### config.mk
export PLATFORM = ihp-sg13g2
export DESIGN_NAME = freq_meter
export DESIGN_NICKNAME = d
export VERILOG_FILES = /design/src/rtl/freq_meter_pkg.sv /design/src/rtl/sync_edge_det.sv /design/src/rtl/freq_meter.sv
export SDC_FILE = /design/constraint.sdc
export NUM_CORES = 1
export LEC_CHECK = 0
export BUFFER_PORTS_ARGS = -buffer_cell sg13g2_buf_2
export CORE_MARGIN = 20
export CORE_UTILIZATION = 60
export DETAILED_ROUTE_END_ITERATION = 7
export GPL_TIMING_DRIVEN = 1
export HOLD_SLACK_MARGIN = 0.06
export PLACE_DENSITY = 0.81
export SYNTH_ARGS = -nofsm -noshare
export SYNTH_HDL_FRONTEND = slang
export SYNTH_SLANG_ARGS = --single-unit
### constraint.sdc
create_clock -name clk_ref -period 6.4 [get_ports clk_ref]
set_input_delay 1.28 -clock clk_ref [delete_from_list [all_inputs] [get_ports clk_ref]]
set_output_delay 1.28 -clock clk_ref [all_outputs]
set_load 0.01 [all_outputs]
### src/rtl/freq_meter_pkg.sv
// rtl/freq_meter_pkg.sv - state encoding, default configuration and sizing helper for freq_meter
package freq_meter_pkg;

  // FSM state encoding
  localparam logic [1:0] IDLE  = 2'd0;
  localparam logic [1:0] ARM   = 2'd1;
  localparam logic [1:0] GATE  = 2'd2;
  localparam logic [1:0] LATCH = 2'd3;

  // 1 s gate at a 125 MHz reference; 27 bits holds counts up to 134M
  localparam int unsigned GATE_1S_125M  = 125_000_000;
  localparam int unsigned CNT_W_1S_125M = 27;

  // Gate counter width: one spare bit above what the terminal value needs
  function automatic int unsigned gate_cnt_width(input int unsigned gate_cycles);
    return $clog2(gate_cycles) + 1;
  endfunction

endpackage

### src/rtl/sync_edge_det.sv
// rtl/sync_edge_det.sv - two-flop synchronizer with rising-edge pulse for an asynchronous input
module sync_edge_det (
  input  logic clk_ref,
  input  logic rst,
  input  logic d_async,
  output logic rise
);

  logic s1_q;
  logic s2_q;
  logic s3_q;

  // s1/s2 resolve metastability, s3 holds the previous synchronized level
  always_ff @(posedge clk_ref or posedge rst) begin
    if (rst) begin
      s1_q <= 1'b0;
      s2_q <= 1'b0;
      s3_q <= 1'b0;
    end else begin
      s1_q <= d_async;
      s2_q <= s1_q;
      s3_q <= s2_q;
    end
  end

  assign rise = s2_q & ~s3_q;

endmodule

### src/rtl/freq_meter.sv
// rtl/freq_meter.sv - gated-window frequency meter; define FREQ_METER_OVF_EN for a saturating count with ovf
module freq_meter
  import freq_meter_pkg::*;
#(
  parameter int unsigned GATE_CYCLES = GATE_1S_125M,
  parameter int unsigned CNT_W       = CNT_W_1S_125M
) (
  input  logic             clk_ref,
  input  logic             rst,
  input  logic             en,
  input  logic             sig_in,
  output logic [CNT_W-1:0] freq,
  output logic             freq_valid,
  output logic             busy,
  output logic             ovf
);

  localparam int unsigned   GW        = gate_cnt_width(GATE_CYCLES);
  localparam logic [GW-1:0] GATE_LAST = GW'(GATE_CYCLES - 1);

  logic             edge_p;
  logic [1:0]       state_q, state_d;
  logic [GW-1:0]    gate_cnt_q, gate_cnt_d;
  logic [CNT_W-1:0] edge_cnt_q, edge_cnt_d;
  logic [CNT_W-1:0] freq_q, freq_d;
  logic             freq_valid_q, freq_valid_d;
`ifdef FREQ_METER_OVF_EN
  logic             ovf_reg_q, ovf_reg_d;
  logic             ovf_q, ovf_d;
`endif

  sync_edge_det u_sync (
    .clk_ref (clk_ref),
    .rst     (rst),
    .d_async (sig_in),
    .rise    (edge_p)
  );

  // Next-state logic: window sequencing, counting and result capture.
  // Results are loaded on the way into LATCH so they are visible during LATCH.
  always_comb begin
    state_d      = state_q;
    gate_cnt_d   = gate_cnt_q;
    edge_cnt_d   = edge_cnt_q;
    freq_d       = freq_q;
    freq_valid_d = 1'b0;
`ifdef FREQ_METER_OVF_EN
    ovf_reg_d    = ovf_reg_q;
    ovf_d        = ovf_q;
`endif
    case (state_q)
      IDLE: begin
        if (en) state_d = ARM;
      end
      ARM: begin
        gate_cnt_d = '0;
        edge_cnt_d = '0;
`ifdef FREQ_METER_OVF_EN
        ovf_reg_d  = 1'b0;
`endif
        state_d    = en ? GATE : IDLE;
      end
      GATE: begin
        if (!en) begin
          // Abort: results from the previous window stay in place
          state_d = IDLE;
        end else begin
          if (edge_p) begin
`ifdef FREQ_METER_OVF_EN
            if (&edge_cnt_q) ovf_reg_d = 1'b1;
            else             edge_cnt_d = edge_cnt_q + CNT_W'(1);
`else
            edge_cnt_d = edge_cnt_q + CNT_W'(1);
`endif
          end
          if (gate_cnt_q == GATE_LAST) begin
            state_d      = LATCH;
            freq_d       = edge_cnt_d;
            freq_valid_d = 1'b1;
`ifdef FREQ_METER_OVF_EN
            ovf_d        = ovf_reg_d;
`endif
          end else begin
            gate_cnt_d = gate_cnt_q + GW'(1);
          end
        end
      end
      LATCH: begin
        state_d = en ? ARM : IDLE;
      end
      default: state_d = IDLE;
    endcase
  end

  // State, counters and output registers; reset clears outputs immediately
  always_ff @(posedge clk_ref or posedge rst) begin
    if (rst) begin
      state_q      <= IDLE;
      gate_cnt_q   <= '0;
      edge_cnt_q   <= '0;
      freq_q       <= '0;
      freq_valid_q <= 1'b0;
`ifdef FREQ_METER_OVF_EN
      ovf_reg_q    <= 1'b0;
      ovf_q        <= 1'b0;
`endif
    end else begin
      state_q      <= state_d;
      gate_cnt_q   <= gate_cnt_d;
      edge_cnt_q   <= edge_cnt_d;
      freq_q       <= freq_d;
      freq_valid_q <= freq_valid_d;
`ifdef FREQ_METER_OVF_EN
      ovf_reg_q    <= ovf_reg_d;
      ovf_q        <= ovf_d;
`endif
    end
  end

  assign freq       = freq_q;
  assign freq_valid = freq_valid_q;
  assign busy       = (state_q != IDLE);
`ifdef FREQ_METER_OVF_EN
  assign ovf        = ovf_q;
`else
  assign ovf        = 1'b0;
`endif

endmodule

Word-level counts from Yosys, hierarchy flattened
Cells that the tools add are included.
{ "word_totals": {"register_bits": 88, "in_bits": 4, "out_inout_bits": 30} }
{ "classes": {"addsub": 2, "muxes": 15, "reduce_logical": 7, "eq_ne": 8, "bitwise_logic": 2} }
{ "ops": {"columns": ["cell", "n"], "rows": [
  ["$mux W28", 2],
  ["$pmux W28 S2", 1],
  ["$mux W27", 2],
  ["$pmux W27 S2", 1],
  ["$add A28 B1 Y28 const B", 1],
  ["$eq A28 B27 Y1 const B", 1],
  ["$add A27 B1 Y27 const B", 1],
  ["$mux W2", 4],
  ["$pmux W2 S4", 1],
  ["$ne A2 B2 Y1 const B", 3],
  ["$reduce_and A3 Y1", 2],
  ["$eq A2 B2 Y1 const B", 2],
  ["$mux W1", 4],
  ["$reduce_and A2 Y1", 2],
  ["$reduce_bool A2 Y1", 2],
  ["$ne A3 B3 Y1 const B", 1],
  ["$eq A2 B1 Y1 const B", 1],
  ["$logic_not A2 Y1", 1],
  ["$and A1 B1 Y1", 1],
  ["$not A1 Y1", 1]
]} }

Longest topological paths before layout
{ "depth": {"ltp_word": 5, "ltp_mapped": 9, "ltp_nobuf": 5} }

By module
Synthesis repeated with hierarchy kept, for this count alone.
{ "unflattened": {"cells_unflattened": 511, "area_unflattened_um2": 8946.8} }
{ "by_module_without_submodules": {"columns": ["module", "n_inst", "seq_area_each_um2", "cells_each", "area_each_um2"], "rows": [
  ["freq_meter", 1, 4164.0, 506, 8781.7],
  ["sync_edge_det", 1, 147.0, 5, 165.1]
]} }

Worst setup path after synthesis
No wires, ideal clock.
{ "synth_timing": {"kind": "input port to flip-flop", "start": "input en", "end": "register edge_cnt_q[12]", "path_buffers": 2, "setup_slack_ps": 4284, "setup_time_ps": 119, "t_required_ps": 6281, "path_stages": 7, "arrival_time_ps": 1997, "cell_sequence": "inv_1 -> nor2_1 -> nor2_1 -> buf_1 -> buf_2 -> a21o_1 -> a21o_1"} }
{ "synth_via": {"elab_chain_cells": 2} }
{ "synth_lines": {"columns": ["element", "line", "source"], "rows": [
  ["start: declaration", "freq_meter.sv:10", "input logic en,"],
  ["$ne A2 B2 Y1 (no line)", null, null],
  ["$reduce_and A2 Y1 (no line)", null, null],
  ["end signal: assignment", "freq_meter.sv:110", "edge_cnt_q <= edge_cnt_d;"],
  ["end: declaration", "freq_meter.sv:24", "logic [CNT_W-1:0] edge_cnt_q, edge_cnt_d;"]
]} }
No other way between the ends.
A chain may end at the register's enable or synchronous reset.

Worst setup path in the final report
{ "layout_timing": {"start": "register gate_cnt_q[0]", "end": "register freq_q[24], in the netlist freq[24]"} }
{ "layout_via": {"elab_chain_cells": 2} }
{ "layout_lines": {"columns": ["element", "line", "source"], "rows": [
  ["start: declaration", "freq_meter.sv:23", "logic [GW-1:0] gate_cnt_q, gate_cnt_d;"],
  ["start signal: assignment", "freq_meter.sv:109", "gate_cnt_q <= gate_cnt_d;"],
  ["$eq A28 B27 Y1", "freq_meter.sv:76", "if (gate_cnt_q == GATE_LAST) begin"],
  ["$reduce_and A3 Y1 (no line)", null, null],
  ["end signal: assignment", "freq_meter.sv:111", "freq_q <= freq_d;"],
  ["end: declaration", "freq_meter.sv:25", "logic [CNT_W-1:0] freq_q, freq_d;"]
]} }
No other way between the ends.

==> run_results.csv <==
group,metric,value,unit
outcome,status,"complete, but fails checks",
outcome,violations,"max-fanout violations",
power_and_ir_drop,p_leak,358,nW
die,ioPinCount,34,
worst_setup_path,r2r_slack,3.71,ns
finish,final_layout_size_suffix_gt1_frac,0.0990,
die,start_util,0.630,
synthesis,synth_warnings,1,
clock_tree,clockRootBuffer,"buf_4",
die,die_h,163,µm
route,firstDrtPassIters,4,
route,wl_metal2,7.95,mm
route,route.metal3.wl,6.92,mm
worst_setup_path,required,6.63,ns
global_routing,grt_pass1_vias,4082,
synthesis,syn_nets,523,
route,vias,4093,
route,route.metal4.wl,668,µm
power_and_ir_drop,total_power,1.15,mW
run,maxCapViolations,0,
route,dr.first_iter.drc_count,289,
finish,num_antenna_cells,0,
die,rows,31,
worst_setup_path,endpoint,"freq[24]",
sta,rsz0062_at_grt,"false",
sta,tns,0,ns
power_and_ir_drop,vdd_drop_max,2.07,mV
worst_setup_path,crit_start,"gate_cnt_q[0]",
clock_tree,cts-buffers-inserted,17,
worst_setup_path,start_kind,"flip-flop",
die,die_area,0.0265,mm²
worst_hold_path,hp-class,"reg -> reg",
clock_tree,htreeDepth,4,
worst_setup_path,slowest_delay,0.47,ns
sta,hold_ws,0.194,ns
sta,fin_worst_skew,0.0135,ns
sta,fin_crit,2.69,ns
clock_tree,cts_resized,0,
power_and_ir_drop,seqPwrFrac,0.663,
worst_setup_path,critPathMaxFanout,8,
global_routing,grt_first_pass_wirelength,25.4,mm
placed_design,post-dp-hpwl,11.8,mm
synthesis,syn-mean-instance-area,17.4,µm²
finish,final_cell_mix,"dfrbpq_1, buf_1, inv_1",
worst_setup_path,path_cells,"nand4_1 > nor3_2 > nand4_1 > nor2_2 > buf_1 > buf_1 > mux2_1",
synthesis,synth_cell_type_count,34,
global_routing,track_usage,0.0825,
power_and_ir_drop,p_sw,0.186,mW
worst_setup_path,critical_path_class,"reg -> reg",
sta,fmax,372,MHz
power_and_ir_drop,combPwrFrac,0.045,
sta,worst_slack,3.71,ns
power_and_ir_drop,p_per_area,121,mW/mm²
placed_design,gp_congestion,0.479,
route,wl_per_cell,27.0,µm
finish,final_common_cell,"dfrbpq_1",
placed_design,io_buffers,32,
power_and_ir_drop,p_int,0.963,mW
clock_tree,cts_sinks,88,
clock_tree,cts_hold_buf,0,
power_and_ir_drop,switching_share,0.162,
route,drc_errors,0,
synthesis,synth-seq-cells,88,
finish,area_delta_synth_final,5.48,%
placed_design,preCtsSetupSlack,3.70,ns
sta,drv_fanout,1,
worst_setup_path,worstRegToRegCells,7,
finish,nets,574,
worst_setup_path,cp-end-kind,"flip-flop",
synthesis,ys_seq_area_frac,0.477,
sta,hold_violations,0,
global_routing,antenna_found_initial,0,
clock_tree,cts_tree,"built",
sta,period_share,0.420,
clock_tree,cts_buffer_depth,2,
route,drt-total-wl,15.5,mm
clock_tree,cts_setup_buffers,0,
synthesis,yosysTopAreaCellShare,0.477,
worst_setup_path,rr_endpoint,"freq[24]",
power_and_ir_drop,clkPwrFrac,0.292,
synthesis,yosys-top-cells-area,"dfrbpq_1, mux2_1, a21o_1",
sta,tightest_slew,0.454,ns
synthesis,synth_area,0.00903,mm²
clock_tree,clk_pin_slew,0.04,ns
route,vias_per_cell,7.11,
synthesis,synthCells,519,
die,die_w,163,µm
synthesis,ys.flop_type,"dfrbpq_1",
worst_setup_path,slowest_stage,"nand4_1",
worst_setup_path,arrival,2.91,ns
global_routing,grt_start_max_net_pins,17,
synthesis,synth_top_area_cell,"dfrbpq_1",
worst_setup_path,timing.rr.start,"gate_cnt_q[0]",
die,num_tap_cells,0,
sta,slew_violations,0,
route,ant_nets,0,
global_routing,grt_overflow,0,
die,fp.coreArea,0.0143,mm²
clock_tree,clock_latency,0.34,ns
sta,setup_violations,0,
sta,max-slew-margin-rel,0.819,
-- Yosys cell counts (3+ instances only) --
library cell,n
a21o_1,37
a21oi_1,15
a221oi_1,13
a22oi_1,3
and4_1,10
buf_1,24
buf_2,10
buf_4,3
buf_8,7
dfrbpq_1,88
inv_1,37
mux2_1,31
nand2_1,34
nand2b_1,12
nand3_1,22
nand3b_1,3
nand4_1,32
nor2_1,21
nor3_1,19
nor4_1,13
nor4_2,4
o21ai_1,32
or2_1,3
or3_1,7
xnor2_1,23
xor2_1,6
-- per-layer routing --
metal / vias up / part of all wire / global-route usage
Metal5: - / 0.00045 / 0
Metal4: 2 / 0.043 / 0
Metal3: 131 / 0.44 / 0.127
Metal2: 1937 / 0.51 / 0.213
Metal1: 2023 / - / -
-- flip-flops by register name, indices dropped and copies added (netlist names) --
signal and count:
u_sync.s2_q 1, edge_cnt_q 27, gate_cnt_q 28, state_q 2
freq_valid 1, u_sync.s3_q 1, u_sync.s1_q 1, freq 27
-- how the worst min path moves through the flow --
stage	from	endpoint	slack [ns]	cells after the start
after floorplan	u_sync.s1_q	u_sync.s2_q	0.18	0
after global placement	u_sync.s1_q	u_sync.s2_q	0.18	0
after detailed placement	u_sync.s1_q	u_sync.s2_q	0.18	0
after CTS	u_sync.s1_q	u_sync.s2_q	0.19	0
after global routing	u_sync.s1_q	u_sync.s2_q	0.20	0
final	u_sync.s1_q	u_sync.s2_q	0.19	0
-- per-stage QoR --
stage / cells / instance area, µm² / util
after floorplan: 519 / 9030 / -
after global placement: 551 / 9090 / 0.634
after detailed placement: 551 / 9090 / 0.634
after CTS: 576 / 9530 / 0.664
after global routing: 576 / 9530 / 0.664
final: 576 / 9530 / 0.664
-- kinds of logic after synthesis --
logic type | Yosys count | synth area share
AO/OA/AOI/OAI | 101 | 0.125
AND/OR/NAND/NOR | 186 | 0.203
flip-flops | 88 | 0.477
XOR/XNOR | 29 | 0.0466
multiplexers | 31 | 0.0623
other | 1 | 0.000803
buffers and inverters | 83 | 0.0848
-- final cells by class --
type                    count  area [µm²]
clock buffers              17         392
tie cells                   1        7.26
fillers                   647        4810
clock inverters             8        43.5
flip-flops and latches     88        4310
repair buffers             78         624
multi-input cells         347        3950
inverters                  37         201
-- power by group through the flow --
stage | clock (mW) | combinational [mW] | sequential, mW
after floorplan | 0 | 0.0458 | 0.767
after global placement | 0 | 0.0488 | 0.770
after detailed placement | 0 | 0.0510 | 0.771
after CTS | 0.341 | 0.0513 | 0.762
after global routing | 0.360 | 0.0577 | 0.763
final | 0.336 | 0.0515 | 0.763
-- critical path: cells and delay by family (launching register included) --
| family | cells | cell delay, ns |
|---|---|---|
| buffers and inverters | 2 | 0.52 |
| DFF | 1 | 0.25 |
| muxes | 1 | 0.22 |
| and+or+nand+nor | 4 | 1.58 |
Note: power is estimated with default switching activity, not from simulation.
